<file path="config.mk">
export PLATFORM = asap7
export DESIGN_NAME = arb_rr_v2
export DESIGN_NICKNAME = d
export VERILOG_FILES = /design/src/rtl/arb_rr_v2.sv
export SDC_FILE = /design/constraint.sdc
export NUM_CORES = 1
export LEC_CHECK = 0
export ABC_CLOCK_PERIOD_IN_PS = 1190
export BUFFER_PORTS_ARGS = -buffer_cell BUFx2_ASAP7_75t_R
export CORE_ASPECT_RATIO = 0.75
export CORE_UTILIZATION = 60
export CORNER = TC
export CTS_CLUSTER_DIAMETER = 5
export DETAILED_ROUTE_END_ITERATION = 8
export PLACE_DENSITY = 0.84
export SLEW_MARGIN = 5
export SYNTH_ARGS = -nofsm -noshare
export SYNTH_HDL_FRONTEND = slang
export SYNTH_SLANG_ARGS = --single-unit
</file>
<file path="constraint.sdc">
# times in ps, capacitances in fF
create_clock -name clk -period 1190 [get_ports clk]
set_input_delay 119 -clock clk [delete_from_list [all_inputs] [get_ports clk]]
set_output_delay 119 -clock clk [all_outputs]
set_load 10 [all_outputs]
</file>
<file path="src/rtl/arb_rr_v2.sv">
// Registered round-robin arbiter with rotating priority pointer and flop-driven grant outputs.
// Optional hold budget per ownership is compiled in when ARB_HOLD_LIMIT_EN is defined.
module arb_rr_v2 #(
    parameter int NUM_PORTS = 8,
    parameter int MAX_HOLD  = 16,
    localparam int IDX_W    = (NUM_PORTS > 1) ? $clog2(NUM_PORTS) : 1
) (
    input  logic                 clk,
    input  logic                 rst_n,
    input  logic [NUM_PORTS-1:0] req_i,
    input  logic                 done_i,
    output logic [NUM_PORTS-1:0] gnt_o,
    output logic [IDX_W-1:0]     gnt_idx_o,
    output logic                 gnt_valid_o
);

    localparam logic [0:0]       ST_IDLE  = 1'b0;
    localparam logic [0:0]       ST_GRANT = 1'b1;
    localparam logic [IDX_W-1:0] LAST_IDX = IDX_W'(NUM_PORTS - 1);
    localparam logic [IDX_W:0]   PORTS_W  = (IDX_W + 1)'(NUM_PORTS);

    if (NUM_PORTS < 1 || NUM_PORTS > 64) begin : g_bad_ports
        $error("arb_rr_v2: NUM_PORTS out of range 1..64");
    end
    if (MAX_HOLD < 1 || MAX_HOLD > 255) begin : g_bad_hold
        $error("arb_rr_v2: MAX_HOLD out of range 1..255");
    end

    logic [0:0]             state;
    logic [IDX_W-1:0]       ptr;
    logic [2*NUM_PORTS-1:0] req_dbl;
    logic [NUM_PORTS-1:0]   req_rot;
    logic [IDX_W-1:0]       win_off;
    logic [IDX_W:0]         win_sum;
    logic [IDX_W-1:0]       win_idx;
    logic                   win_found;
    logic [NUM_PORTS-1:0]   win_onehot;
    logic                   owner_req;
    logic                   hold_hit;
    logic                   release_now;
    logic [IDX_W-1:0]       ptr_next;

    // Rotate requests so the pointer position lands at bit 0; the lowest set bit is then the winner's offset.
    assign req_dbl = {req_i, req_i} >> ptr;
    assign req_rot = req_dbl[NUM_PORTS-1:0];

    // NOTE: every variable gets a default at the top of always_comb so no path can infer a latch.
    always_comb begin
        win_off = '0;
        for (int k = NUM_PORTS - 1; k >= 0; k--) begin
            if (req_rot[k]) win_off = k[IDX_W-1:0];
        end
        win_sum = {1'b0, ptr} + {1'b0, win_off};
        if (win_sum >= PORTS_W) win_sum = win_sum - PORTS_W;
        win_idx = win_sum[IDX_W-1:0];
    end

    assign win_found  = |req_i;
    assign win_onehot = NUM_PORTS'(1) << win_idx;

    assign owner_req   = |(req_i & gnt_o);
    assign release_now = done_i | ~owner_req | hold_hit;
    assign ptr_next    = (gnt_idx_o == LAST_IDX) ? '0 : gnt_idx_o + 1'b1;

`ifdef ARB_HOLD_LIMIT_EN
    logic [7:0] hold_cnt;

    assign hold_hit = (hold_cnt == 8'(MAX_HOLD));

    always_ff @(posedge clk) begin
        if (!rst_n) begin
            hold_cnt <= '0;
        end else if (state == ST_IDLE) begin
            hold_cnt <= win_found ? 8'd1 : 8'd0;
        end else if (release_now) begin
            hold_cnt <= '0;
        end else if (!hold_hit) begin
            hold_cnt <= hold_cnt + 8'd1;
        end
    end
`else
    assign hold_hit = 1'b0;
`endif

    // NOTE: sequential state uses non-blocking assignments so every flop samples pre-edge values.
    always_ff @(posedge clk) begin
        if (!rst_n) begin
            state       <= ST_IDLE;
            ptr         <= '0;
            gnt_o       <= '0;
            gnt_idx_o   <= '0;
            gnt_valid_o <= 1'b0;
        end else begin
            case (state)
                ST_IDLE: begin
                    if (win_found) begin
                        state       <= ST_GRANT;
                        gnt_o       <= win_onehot;
                        gnt_idx_o   <= win_idx;
                        gnt_valid_o <= 1'b1;
                    end
                end
                ST_GRANT: begin
                    // All release causes collapse into one event, so the pointer advances exactly once.
                    if (release_now) begin
                        state       <= ST_IDLE;
                        ptr         <= ptr_next;
                        gnt_o       <= '0;
                        gnt_idx_o   <= '0;
                        gnt_valid_o <= 1'b0;
                    end
                end
                default: begin
                    state       <= ST_IDLE;
                    gnt_o       <= '0;
                    gnt_idx_o   <= '0;
                    gnt_valid_o <= 1'b0;
                end
            endcase
        end
    end

endmodule

</file>
# ---- After elaboration in Yosys (flattened, before gate mapping)
# Index checks and enable logic that the tools add are counted.
dict set report op_classes {
  add_sub_neg 3
  bitwise_logic 4
  n_shift 2
  n_eq_ne 3
  n_reduce_logical 4
  order_cmp 1
  mux 22
}
# cell count
set ops {}
lappend ops {{$mux W3} 12}
lappend ops {{$mux W8} 2}
lappend ops {{$pmux W8 S2} 1}
lappend ops {{$reduce_or A8 Y1} 2}
lappend ops {{$shr A16 B3 Y8} 1}
lappend ops {{$and A8 B8 Y8} 1}
lappend ops {{$shl A1 B3 Y8 const A} 1}
lappend ops {{$pmux W3 S2} 1}
lappend ops {{$add A3 B3 Y4} 1}
lappend ops {{$ge A4 B4 Y1 const B} 1}
lappend ops {{$mux W1} 4}
lappend ops {{$pmux W1 S2} 2}
lappend ops {{$reduce_and A2 Y1} 2}
lappend ops {{$add A3 B1 Y3 const B} 1}
lappend ops {{$eq A3 B3 Y1 const B} 1}
lappend ops {{$sub A3 B1 Y3 const B} 1}
lappend ops {{$ne A2 B1 Y1 const B} 1}
lappend ops {{$ne A2 B2 Y1 const B} 1}
lappend ops {{$not A1 Y1} 2}
lappend ops {{$or A1 B1 Y1} 1}
dict set report word_totals {
  wordCells 44
  out_inout_bits 12
  input_bits 11
  ff_bits 16
}

# ---- Logic depth before layout (Yosys ltp)
# Gate-level depths: netlist (run 1).
dict set report depth {
  word_depth 15
  ltp_mapped 14
  mapped_depth_nobuf 13
}

# ---- Least setup slack after synthesis (run 1)
# No wires, ideal clock.
dict set report synth_timing {
  kind {input -> register}
  startpoint {in req_i[2]}
  endpoint {reg gnt_o[6]}
  t_arrival_ps 464.8
  cell_stages 13
  t_required_ps 1172.6
  path_buffers 0
  slack_ps 707.8
  setup_ps 17.4
  path_cell_list {NAND2x1 -> OA211x2 -> OR3x1 -> AND4x1 -> AO221x1 -> AO221x2 -> NOR2x1 -> FAx1 -> XOR2x2 -> XNOR2x2 -> NOR2x1 -> AO32x1 -> AND2x2}
}
dict set report synth_via {
  elab_chain_len 15
  word_cells_on_any_way 24
  cone_classes {2 x add/sub; 1 x order compare; 2 x eq/ne; 2 x shift; 11 x mux; 3 x bitwise; 3 x reduce/logical}
}
# element line_no
set synth_lines {}
lappend synth_lines {{start: declaration} 10} ;# input logic [NUM_PORTS-1:0] req_i,
lappend synth_lines {{$shr A16 B3 Y8} 44} ;# assign req_dbl = {req_i, req_i} >> ptr;
lappend synth_lines {{$mux W3 (8 in series)} 51} ;# if (req_rot[k]) win_off = k[IDX_W-1:0];
lappend synth_lines {{$add A3 B3 Y4} 53} ;# win_sum = {1'b0, ptr} + {1'b0, win_off};
lappend synth_lines {{$ge A4 B4 Y1 / $sub A3 B1 Y3 (equally long branches)} 54} ;# if (win_sum >= PORTS_W) win_sum = win_sum - PORTS_W;
lappend synth_lines {{$mux W3} 54}
lappend synth_lines {{$shl A1 B3 Y8} 59} ;# assign win_onehot = NUM_PORTS'(1) << win_idx;
lappend synth_lines {{$mux W8} 96} ;# if (win_found) begin
lappend synth_lines {{$pmux W8 S2} 94} ;# case (state)
lappend synth_lines {{end signal: assignment} 98} ;# gnt_o <= win_onehot;
lappend synth_lines {{end: declaration} 12} ;# output logic [NUM_PORTS-1:0] gnt_o,
# Parallel ways exist; a longest one is shown, timed or not. The select of a mux whose other input is x is not followed.
# A chain may end at the register's enable or synchronous reset.

# ---- Worst setup path after layout (run 1)
dict set report layout_timing {
  startpoint {reg ptr[1]}
  endpoint {reg gnt_o[6]}
}
dict set report layout_via {
  elab_chain_len 15
  word_cells_on_any_way 16
  cone_classes {2 x add/sub; 1 x order compare; 2 x shift; 11 x mux}
}
# element line_no
set layout_lines {}
lappend layout_lines {{start: declaration} 30} ;# logic [IDX_W-1:0] ptr;
lappend layout_lines {{start signal: assignment} 107} ;# ptr <= ptr_next;
lappend layout_lines {{$shr A16 B3 Y8} 44}
lappend layout_lines {{$mux W3 (8 in series)} 51}
lappend layout_lines {{$add A3 B3 Y4 *} 53}
lappend layout_lines {{$ge A4 B4 Y1 / $sub A3 B1 Y3 (equally long branches)} 54}
lappend layout_lines {{$mux W3 *} 54}
lappend layout_lines {{$shl A1 B3 Y8 *} 59}
lappend layout_lines {{$mux W8 *} 96}
lappend layout_lines {{$pmux W8 S2 *} 94}
# Mark *: on every way between the ends. The rest lies on a longest branch, timed or not. The select of a mux whose other input is x is not followed.

==> results of run 1 <==
## through the flow
stage | hold WS, ps | instances
after CTS | 72.5 | 227
final | 73.9 | 227
after detailed placement | 72.7 | 224
after floorplan | 80.4 | 174
after global routing | 74.3 | 227
after global placement | 71.0 | 224
## kinds of logic (layout without fill, tap and decap cells)
| group | count (synthesis) | after routing | share of synthesized area (%) |
|---|---|---|---|
| buf+inv | 37 | 54 | 10.4 |
| simple gates | 60 | 60 | 29.6 |
| compound gates | 53 | 53 | 30.5 |
| flops | 16 | 16 | 22.8 |
| xor+xnor | 7 | 7 | 5.64 |
| fa+ha+maj | 1 | 1 | 0.999 |
## sequential cells by signal, summed over array words and instances, names as in the netlist
| register | count |
|---|---|
| ptr | 3 |
| gnt_idx_o | 3 |
| gnt_valid_o | 1 |
| state | 1 |
| gnt_o | 8 |
## synth_stat cells, types with 2 or more instances
cell | n | share of area [%]
NOR2x1_ASAP7_75t_R | 6 | 2.6
AND3x1_ASAP7_75t_R | 5 | 2.1
OA211x2_ASAP7_75t_R | 20 | 11
OA21x2_ASAP7_75t_R | 7 | 3.5
OR3x1_ASAP7_75t_R | 10 | 4.3
AOI22x1_ASAP7_75t_R | 2 | 1.4
XNOR2x2_ASAP7_75t_R | 3 | 2.4
XOR2x2_ASAP7_75t_R | 2 | 1.6
NOR3x1_ASAP7_75t_R | 6 | 4.7
AND2x2_ASAP7_75t_R | 13 | 5.6
OR4x1_ASAP7_75t_R | 2 | 1.0
AO221x1_ASAP7_75t_R | 2 | 1.4
NAND2x2_ASAP7_75t_R | 3 | 2.1
NAND2x1_ASAP7_75t_R | 10 | 4.3
AO21x1_ASAP7_75t_R | 5 | 2.1
AO22x1_ASAP7_75t_R | 4 | 2.6
AO32x1_ASAP7_75t_R | 8 | 4.6
INVx1_ASAP7_75t_R | 29 | 6.2
BUFx2_ASAP7_75t_R | 5 | 1.8
DFFHQNx1_ASAP7_75t_R | 16 | 23
AND2x4_ASAP7_75t_R | 2 | 1.4
XNOR2x1_ASAP7_75t_R | 2 | 1.7
## final timing paths
path | cells after the start | slack (ps) | endpoint | from
max | 13 | 613 | gnt_o[6] | ptr[1]
min | 2 | 74 | gnt_o[1] | gnt_o[1]
max reg2reg | 13 | 613 | gnt_o[6] | ptr[1]
min reg2reg | 2 | 74 | gnt_o[1] | gnt_o[1]
## placed cells by master (no fill, tap or decap), types with 2 or more instances in the layout
cell / n
XOR2x2_ASAP7_75t_R: 2
AO221x1_ASAP7_75t_R: 2
NAND2x2_ASAP7_75t_R: 3
OA21x2_ASAP7_75t_R: 7
BUFx2_ASAP7_75t_R: 25
OA211x2_ASAP7_75t_R: 20
AND2x2_ASAP7_75t_R: 13
OR3x1_ASAP7_75t_R: 10
AOI22x1_ASAP7_75t_R: 2
NOR2x1_ASAP7_75t_R: 6
XNOR2x2_ASAP7_75t_R: 3
AO21x1_ASAP7_75t_R: 5
AO22x1_ASAP7_75t_R: 4
NOR3x1_ASAP7_75t_R: 6
AND2x4_ASAP7_75t_R: 2
DFFHQNx1_ASAP7_75t_R: 16
INVx1_ASAP7_75t_R: 29
AO32x1_ASAP7_75t_R: 8
AND3x1_ASAP7_75t_R: 5
OR4x1_ASAP7_75t_R: 2
NAND2x1_ASAP7_75t_R: 10
XNOR2x1_ASAP7_75t_R: 2
## layer usage
layer / track usage (%) / share of wire, % / vias up
M1: - / - / 647
M2: 19.3 / 35 / 878
M3: 16.1 / 47 / 150
M4: 3.51 / 15 / 15
M5: 1.92 / 2.4 / 0
M6: 0 / 0 / 0
M7: 0 / 0 / -
## critical path, stage by stage (launching register included)
cell and delay (ps):
DFFHQNx1_ASAP7_75t_R 141, NAND2x1_ASAP7_75t_R 54, OA211x2_ASAP7_75t_R 42, NOR3x1_ASAP7_75t_R 26
AO21x1_ASAP7_75t_R 30, AO221x1_ASAP7_75t_R 31, AO221x2_ASAP7_75t_R 43, NOR2x1_ASAP7_75t_R 18
FAx1_ASAP7_75t_R 25, XOR2x2_ASAP7_75t_R 41, XNOR2x2_ASAP7_75t_R 37, NOR2x1_ASAP7_75t_R 21
AO32x1_ASAP7_75t_R 29, AND2x2_ASAP7_75t_R 21
## power breakdown
group          leakage, nW  switching, mW  internal [mW]
sequential            3.57        0.00874         0.0253
combinational         14.1         0.0537         0.0440
clock                0.205        0.00489        0.00263
total                 17.9         0.0673         0.0719
## cell type report
cell class	instances	share of cell area [%]
Multi-Input combinational cell	121	60.8
Sequential cell	16	20.8
Timing Repair Buffer	22	7.15
Inverter	29	5.65
Tap cell	36	4.68
Clock buffer	3	0.975
==> Implementation_results.wiki, run 1 <==
{| class="wikitable"
! Metric !! Value
|-
| Post-CTS Hold Buffers || 0
|-
| Clock sink count || 16
|-
| Unrepaired setup endpoints after global routing || false
|-
| Horizontal die dimension || between 8 and 9 µm
|-
| Per-cell routed wire length || roughly 1.8 µm
|-
| Result of the run || finished, final reports clean
|-
| Transition time at the pin with the least slew margin || 245 ps
|-
| Antenna cells || 0
|-
| Pre-CTS setup slack || roughly 620 ps
|-
| Cell variety after synth || 34
|-
| Yosys Warn Count || 1
|-
| Cells resized by post-CTS repair || 0
|-
| Via-per-instance ratio || approximately 7.4
|-
| Total power consumption of the routed design || around 0.14 mW
|-
| Floorplan die height || about 7.1 µm
|-
| Startpoint class of the critical path || register
|-
| Area of the core || between 30 and 40 µm²
|-
| Sequential area share after synthesis || 22.8%
|-
| Total negative setup slack || 0 ps
|-
| M4 wire len || 61 µm
|-
| TritonRoute pass-1 iters || 4
|-
| Clock edge transition at the registers on the reported setup and hold paths || 28 ps
|-
| CTS Buf Count || 3
|-
| Final Core Density || 69.0%
|-
| Proportion of synthesized flip-flops having asynchronous set or reset || 0%
|-
| Total count of max-transition violations in the final report || 0
|-
| Cell Rows || 18
|-
| Post-route standard cell area excluding fillers || 22.4 µm²
|-
| Shortest clock period the worst path allows after layout || 577 ps
|-
| Final worst-path cycle share || slightly below 50%
|-
| Synth Net Count || about 190
|-
| Wire length of the first global-routing pass || 665 µm
|-
| Register cell area after layout || about 4.7 µm²
|-
| GRT Resource Usage Total || under 10%
|-
| Worst Setup End Kind || register
|-
| Die Outline Area || 61.6 µm²
|-
| Headroom to the max-slew limit || a little under a quarter
|-
| Cell chosen for the clock root || BUFx2_ASAP7_75t_R
|-
| Signed area change from the synthesized netlist to the final layout || 9.85%
|-
| Vias after detailed routing || 1690
|-
| Number of hold violations in the final report || 0
|-
| Post-route M2 wirelength || 144 µm
|-
| Post-route worst setup slack || between 600 and 700 ps
|-
| # nets final || 205
|-
| Buffer levels on the longest clock path || 2
|-
| Vias in the first global route || 1483
|-
| Critical path peak fanout || 31
|-
| Yosys reg bits || 16
|-
| Required @ worst endpoint || 1223 ps
|-
| Pin count of the biggest net entering global routing || 32
|-
| Number of endpoints failing setup at the final stage || 0
|-
| Boundary pin count || 23
|-
| Routed Wire Length || a little over 400 µm
|-
| Leakage power || 17.9 nW
|-
| M3 Routed Length || between 150 and 200 µm
|-
| Worst hold path class || register to register
|-
| Layout cell share with drive strength beyond 1 || 40.8%
|-
| Number of DRC markers in iteration 0 || 58
|-
| Cell Pwr Density || about 6200 nW/µm²
|-
| Routed Antenna Nets || 0
|-
| Detail Placement HPWL || around 320 µm
|-
| Post CTS Setup Buffer Count || 0
|-
| Filler cells || 176
|-
| Number of H-tree levels || 1
|-
| Maxcap violations || 0
|-
| Final weighted congestion in routability-driven placement || just over 0.5
|-
| Clock latency of the later-clocked register in the worst-skew pair || 44 ps
|-
| F_max || 1730 MHz
|-
| Number of DRC violations after detailed routing || 0
|-
| Effective utilization at floorplan || a little over three fifths
|-
| Critical path type || register to register
|-
| Worst clock skew || roughly 3.6 ps
|-
| Placed standard-cell area || 22.2 µm²
|-
| Post-Synthesis Mean Instance Area || 0.117 µm²
|-
| Synth Flop Type || DFFHQNx1_ASAP7_75t_R
|-
| Combined area of all synthesized cells || 20.4 µm²
|-
| Multi-input gate area || 13.6 µm²
|-
| Port-buffer cells || 22
|-
| TritonCTS clock tree || built
|-
| Instance count of the mapped netlist || 174
|-
| Data arrival, critical path || 609 ps
|-
| Max rail drop VDD || 1.16 mV
|-
| Remaining global-route overflow || 0
|}
(Power assumes the default switching activity.)
==> run 2, diff against run 1 <==
Settings changed: ABC_AREA set to 1, ABC_CLOCK_PERIOD_IN_PS 1190 to 500, CORE_UTILIZATION 60 to 54, PLACE_DENSITY 0.84 to 0.79.
Clock period 1190 ps to 500 ps, I/O delays scaled along.
==> Implementation_results.wiki, run 2 <==
{| class="wikitable"
! Metric !! Value
|-
| Number of DRC markers in iteration 0 || 17
|-
| Total negative setup slack || 0 ps
|-
| Pin count of the biggest net entering global routing || 20
|-
| Post-Synthesis Mean Instance Area || 0.115 µm²
|-
| M4 wire len || around 52 µm
|-
| Boundary pin count || 23
|-
| Effective utilization at floorplan || 55.7%
|-
| M2 usage in global routing || a little over a fifth
|-
| Signed area change from the synthesized netlist to the final layout || 9.76%
|-
| Leakage power || 23.6 nW
|-
| Layout cell share with drive strength beyond 1 || between 20 and 30%
|-
| Headroom to the max-slew limit || 56.4%
|-
| Cell chosen for the clock root || BUFx2_ASAP7_75t_R
|-
| Routed Antenna Nets || 0
|-
| GRT busiest layer || M2
|-
| TritonRoute pass-1 iters || 4
|-
| Synth area leader || DFFHQNx1_ASAP7_75t_R
|-
| Total count of max-transition violations in the final report || 0
|-
| Area of the core || 47.8 µm²
|-
| Register containing the most flip-flops in the final layout || gnt_o
|-
| TritonCTS clock tree || built
|-
| Horizontal die dimension || ~10 µm
|-
| Unrepaired setup endpoints after global routing || false
|-
| Result of the run || finished, final reports clean
|-
| Commonest non-fill, non-tap cell in the layout || NAND2x1_ASAP7_75t_R
|-
| Number of hold violations in the final report || 0
|-
| Synth Net Count || 243
|-
| Vias in the first global route || 1820
|-
| Critical path peak fanout || 11
|-
| M3 Routed Length || 216 µm
|-
| Leading cell types by total area after synthesis || DFFHQNx1_ASAP7_75t_R (18%), NAND2x1_ASAP7_75t_R (16%), AOI21x1_ASAP7_75t_R (15%)
|-
| Die Outline Area || 81.6 µm²
|-
| Worst-case hold slack || 25.6 ps
|-
| Shortest clock period the worst path allows after layout || 466 ps
|-
| Cell Pwr Density || 7710 nW/µm²
|-
| Antenna cells || 0
|-
| Buffer levels on the longest clock path || 2
|-
| M3 usage in global routing || 13.3%
|-
| Clock edge transition at the registers on the reported setup and hold paths || 31 ps
|-
| Combined area of all synthesized cells || 26.6 µm²
|-
| Cell Rows || 22
|-
| Wire length of the first global-routing pass || ~840 µm
|-
| Synth Flop Type || DFFHQNx1_ASAP7_75t_R
|-
| Required @ worst endpoint || 531 ps
|-
| Yosys Warn Count || 1
|-
| Vias after detailed routing || 1978
|-
| Final worst-path cycle share || 93.3%
|-
| Worst hold path class || input pin to register
|-
| Remaining global-route overflow || 0
|-
| Cell variety after synth || 32
|-
| Startpoint class of the critical path || register
|-
| CTS Buf Count || 3
|-
| Fraction of synthesized cell area taken by the top area cell type || roughly 18%
|-
| Most used standard cells in the synthesized netlist || NAND2x1_ASAP7_75t_R (48), AOI21x1_ASAP7_75t_R (35), INVx1_ASAP7_75t_R (30)
|-
| Post-route M2 wirelength || 219 µm
|-
| Clock latency of the later-clocked register in the worst-skew pair || 45 ps
|-
| Yosys reg bits || 16
|-
| Pre-CTS setup slack || about 15 ps
|-
| Number of DRC violations after detailed routing || 0
|-
| Data arrival, critical path || 497 ps
|-
| Clock sink count || 16
|-
| Final weighted congestion in routability-driven placement || approximately 0.57
|-
| GRT Resource Usage Total || 7.84%
|-
| Port-buffer cells || 22
|-
| Critical path type || register to register
|-
| Filler cells || 270
|-
| Max rail drop VDD || ~2.2 mV
|-
| Number of endpoints failing setup at the final stage || 0
|-
| # nets final || approximately 270
|-
| Detail Placement HPWL || ~400 µm
|-
| Maxcap violations || 0
|-
| Worst clock skew || 3.34 ps
|-
| Transition time at the pin with the least slew margin || roughly 140 ps
|-
| Post-route worst setup slack || about 34 ps
|-
| Sequential area share after synthesis || 17.5%
|-
| M4 Track Usage GR || around 2.3%
|-
| Routed Wire Length || 497 µm
|-
| Commonest cells after routing, fill and taps aside || NAND2x1_ASAP7_75t_R (48), AOI21x1_ASAP7_75t_R (35), INVx1_ASAP7_75t_R (30), BUFx2_ASAP7_75t_R (25), OAI21x1_ASAP7_75t_R (18)
|-
| F_max || 2140 MHz
|-
| Per-cell routed wire length || 1.66 µm
|-
| Proportion of synthesized flip-flops having asynchronous set or reset || 0%
|-
| Most frequent cell after synthesis || NAND2x1_ASAP7_75t_R
|-
| Worst Setup End Kind || register
|-
| Instance count of the mapped netlist || about 230
|-
| Via-per-instance ratio || 6.59
|-
| Number of H-tree levels || 1
|-
| Flip-flop count of the largest register after layout || 8
|-
| Floorplan die height || 8.08 µm
|-
| Largest registers ranked by flip-flop count || gnt_o: 8 flops, gnt_idx_o: 3 flops, ptr: 3 flops
|-
| Cells resized by post-CTS repair || 0
|}
==> run 2: changes by cell type in the layout (fill, tap and decap cells not counted), moves of 6 or more <==
cell,change
NAND2x1_ASAP7_75t_R,+38
AOI21x1_ASAP7_75t_R,+34
OA211x2_ASAP7_75t_R,-19
OAI21x1_ASAP7_75t_R,+17
AO32x1_ASAP7_75t_R,-7
NAND3x1_ASAP7_75t_R,+7
BUFx3_ASAP7_75t_R,+6
INVx2_ASAP7_75t_R,+6
OR3x1_ASAP7_75t_R,-6
==> run 2: cell families (layout without fill, tap and decap cells) <==
logic type               count (synthesis)  in the layout  share of synthesized area, %
AO/OA/AOI/OAI                           67             67                          29.5
XOR/XNOR                                 3              3                          1.81
adder cells (fa/ha/maj)                  1              1                         0.767
buffers and inverters                   45             70                          11.7
flip-flops                              16             16                          17.5
AND/OR/NAND/NOR                         99             99                          38.7
==> run 2: worst paths after layout <==
check	start	endpoint	slack [ps]	depth (start not counted)
max	ptr[0]	gnt_o[0]	34	16
min	rst_n	gnt_idx_o[0]	26	2
max reg2reg	ptr[0]	gnt_o[0]	34	16
min reg2reg	gnt_valid_o	gnt_valid_o	68	2
==> run 2: power breakdown <==
part	switching, mW	leakage [nW]	total (mW)	internal [mW]
Combinational	0.0994	19.7	0.152	0.0527
Clock	0.0129	0.341	0.0227	0.00984
Sequential	0.00354	3.55	0.0502	0.0467
Total	0.116	23.6	0.225	0.109
==> run 2: worst max-delay path, stage by stage (launching register included) <==
cell	delay (ps)
DFFHQNx1_ASAP7_75t_R	83
BUFx3_ASAP7_75t_R	47
NAND2x1_ASAP7_75t_R	27
AND3x1_ASAP7_75t_R	34
OAI21x1_ASAP7_75t_R	10
AND2x2_ASAP7_75t_R	29
INVx1_ASAP7_75t_R	12
OAI21x1_ASAP7_75t_R	11
AOI21x1_ASAP7_75t_R	16
NOR3x1_ASAP7_75t_R	22
FAx1_ASAP7_75t_R	31
XOR2x2_ASAP7_75t_R	37
NAND2x1_ASAP7_75t_R	22
INVx2_ASAP7_75t_R	16
NOR3x2_ASAP7_75t_R	21
NAND3x1_ASAP7_75t_R	17
AOI21x1_ASAP7_75t_R	14
==> run 2: final cells by class <==
class                   count  area (µm²)  share of cell area [%]
clock buffers               4       0.335                    1.15
well taps                  44        1.28                    4.39
multi-input cells         170        18.8                    64.5
inverters                  37        1.81                    6.19
flip-flops and latches     16        4.67                    16.0
repair buffers             29        2.27                    7.79
==> run 2: metrics by stage <==
stage	utilization, %	area, µm²	std cells	power [mW]
after global placement	59.9	28.6	294	0.198
final	61.1	29.2	300	0.225
after global routing	61.1	29.2	300	0.233
after floorplan	-	26.6	231	0.187
after CTS	60.6	29.0	298	0.220
after detailed placement	59.9	28.6	294	0.198
==> run 2: metal layers <==
metal	share of wire, %	vias up
M5	1.8	2
M7	0	-
M4	10	17
M6	0	0
M3	43	102
M1	-	798
M2	44	1059
==> run 2: repair_timing <==
item / 4_1_cts / 5_1_grt
hold buffers: 0 / 0
setup buffers: 0 / 2
setup endpoints to repair: 0 / 2
==> run 3, diff against run 2 <==
Settings changed: ABC_AREA 1 to unset, CORE_UTILIZATION 54 to 45, PLACE_DENSITY 0.79 to 0.69.
==> Implementation_results.wiki, run 3 (synthesis results as in run 1) <==
{| class="wikitable"
! Metric !! Value
|-
| Cell Rows || 21
|-
| Commonest non-fill, non-tap cell in the layout || INVx1_ASAP7_75t_R
|-
| Leakage power || about 19 nW
|-
| # nets final || 209
|-
| Critical path peak fanout || 31
|-
| Required @ worst endpoint || 535 ps
|-
| Register cell area after layout || 4.67 µm²
|-
| Result of the run || finished, final reports clean
|-
| Wire length of the first global-routing pass || around 700 µm
|-
| Clock edge transition at the registers on the reported setup and hold paths || roughly 31 ps
|-
| Endpoint of the worst register-to-register path || gnt_o[7]
|-
| Total count of max-transition violations in the final report || 0
|-
| Remaining global-route overflow || 0
|-
| Worst path bufs/invs || 1
|-
| Filler cells || 243
|-
| Buffer levels on the longest clock path || 2
|-
| Cell depth of the worst hold path || 2
|-
| Die Outline Area || approximately 77 µm²
|-
| Register containing the most flip-flops in the final layout || gnt_o
|-
| Worst clock skew || between 4 and 5 ps
|-
| Floorplan die height || 7.83 µm
|-
| Worst-case hold slack || 44.1 ps
|-
| F_max || about 2100 MHz
|-
| Total negative setup slack || 0 ps
|-
| TritonCTS clock tree || built
|-
| Signed area change from the synthesized netlist to the final layout || 13.3%
|-
| Detail Placement HPWL || 342 µm
|-
| Vias after detailed routing || 1668
|-
| Start point of the worst min-delay path || rst_n
|-
| Data arrival, critical path || 510 ps
|-
| Clock sink count || 16
|-
| Pin count of the biggest net entering global routing || 32
|-
| GRT Resource Usage Total || 7.13%
|-
| Via-per-instance ratio || 7.01
|-
| Worst-case register-to-register setup slack || ~25 ps
|-
| Post CTS Setup Buffer Count || 0
|-
| Flip-flop count of the largest register after layout || 8
|-
| Transition time at the pin with the least slew margin || 82.2 ps
|-
| Headroom to the max-slew limit || 74.3%
|-
| Number of DRC markers in iteration 0 || 41
|-
| Antenna cells || 0
|-
| Routed Antenna Nets || 0
|-
| Startpoint class of the critical path || register
|-
| Port-buffer cells || 22
|-
| Post-route worst setup slack || 25.0 ps
|-
| CP Cell Sequence || BUFx6f -> NAND2x1 -> OA211x2 -> OR3x1 -> AND4x1 -> AO221x1 -> AO221x2 -> NOR2x1 -> FAx1 -> XOR2x2 -> XNOR2x2 -> NOR2x1 -> AO32x1 -> AND2x2
|-
| Most used cell, CP || NOR2x1_ASAP7_75t_R
|-
| Cell chosen for the clock root || BUFx2_ASAP7_75t_R
|-
| R2R cell count || 14
|-
| Multi-input gate area || 13.6 µm²
|-
| R2R Path Start || ptr[1]
|-
| Number of endpoints failing setup at the final stage || 0
|-
| Commonest cells after routing, fill and taps aside || INVx1_ASAP7_75t_R (29), BUFx2_ASAP7_75t_R (25), OA211x2_ASAP7_75t_R (20), DFFHQNx1_ASAP7_75t_R (16), AND2x2_ASAP7_75t_R (13)
|-
| Unrepaired setup endpoints after global routing || false
|-
| Routed Wire Length || between 400 and 500 µm
|-
| Maxcap violations || 0
|-
| Clock latency of the later-clocked register in the worst-skew pair || 46 ps
|-
| Shortest clock period the worst path allows after layout || around 480 ps
|-
| Max rail drop VDD || 3.14 mV
|-
| Final weighted congestion in routability-driven placement || roughly 0.54
|-
| Horizontal die dimension || 9.78 µm
|-
| Number of hold violations in the final report || 0
|-
| Worst Setup End Kind || register
|-
| Critical path type || register to register
|-
| Final Core Density || 52.8%
|-
| Final worst-path cycle share || 95.0%
|-
| Critical Path Slowest Stage Cell || DFFHQNx1_ASAP7_75t_R
|-
| TritonRoute pass-1 iters || 3
|-
| Area of the core || 43.8 µm²
|-
| Pre-CTS setup slack || between 20 and 30 ps
|-
| Cells resized by post-CTS repair || 0
|-
| Highest cell delay on the worst timing path || 58 ps
|-
| CTS Buf Count || 3
|-
| Cell Pwr Density || 14700 nW/µm²
|-
| Per-cell routed wire length || 1.81 µm
|-
| Number of DRC violations after detailed routing || 0
|-
| Post-CTS Hold Buffers || 0
|-
| Worst Hold End || gnt_o[0]
|-
| Number of H-tree levels || 1
|-
| CP top delay family || compound AO/OA/AOI/OAI gates
|-
| Largest registers ranked by flip-flop count || gnt_o: 8 flops, gnt_idx_o: 3 flops, ptr: 3 flops
|-
| Worst hold path class || input pin to register
|-
| Layout cell share with drive strength beyond 1 || approximately 42%
|-
| Boundary pin count || 23
|-
| Vias in the first global route || between 1000 and 1500
|-
| Total power consumption of the routed design || 0.341 mW
|-
| Effective utilization at floorplan || 46.7%
|}
==> run 3: changes by cell type in the layout (fill, tap and decap cells not counted), sizes merged, moves of 3 or more <==
cell,previous run,this run
AND2,8,15
AO21,0,5
AO32,1,9
AOI21,35,1
BUF,33,30
INV,37,29
NAND2,56,13
NAND3,7,0
NOR2,10,6
NOR3,3,6
OA211,1,20
OAI21,18,1
OR3,6,10
XNOR2,0,5
==> run 3: cell type report <==
type / count / area share [%]
tap: 42 / 5.29
multi-input combinational: 121 / 58.9
timing repair buffer: 26 / 8.70
inverter: 29 / 5.48
sequential: 16 / 20.2
clock buffer: 4 / 1.45
==> run 3: worst register-to-register path, delay by kind of cell, from the launching register on <==
family          cells  stage delay [ps]
compound gates      4              137
xor+xnor            2               76
fa+ha+maj           1               21
buf+inv             1               35
flops               1               58
simple gates        6              137
==> run 3: per-stage QoR <==
step	instance area, µm²	cells
floorplan	20.4	174
global placement	22.8	234
detailed placement	22.8	234
CTS	23.1	238
global route	23.1	238
finish	23.1	238
==> run 3: layer usage <==
metal  GRT usage [%]  vias to the layer above  share of wire (%)  wire (µm)
M1                 -                      656                  -          -
M2              18.3                      870                 40        170
M3              12.2                      129                 44        188
M4              2.92                       13                 14         61
M5              1.40                        0                2.3         10
M6                 0                        0                  0          0
M7                 0                        -                  0          0
==> run 3: power breakdown <==
part | switching [mW] | internal [mW]
sequential | 0.00703 | 0.0601
combinational | 0.142 | 0.108
clock | 0.0132 | 0.00984
total | 0.163 | 0.178
==> run 3: how the worst max path moves through the flow <==
| stage | startpoint | to | slack (ps) | cells past startpoint |
|---|---|---|---|---|
| after floorplan | ptr[1] | gnt_o[6] | 39 | 14 |
| after global placement | ptr[1] | gnt_o[4] | 30 | 14 |
| after detailed placement | ptr[1] | gnt_o[6] | 28 | 14 |
| after CTS | ptr[1] | gnt_o[7] | 26 | 14 |
| after global routing | ptr[1] | gnt_o[7] | 10 | 14 |
| final | ptr[1] | gnt_o[7] | 25 | 14 |
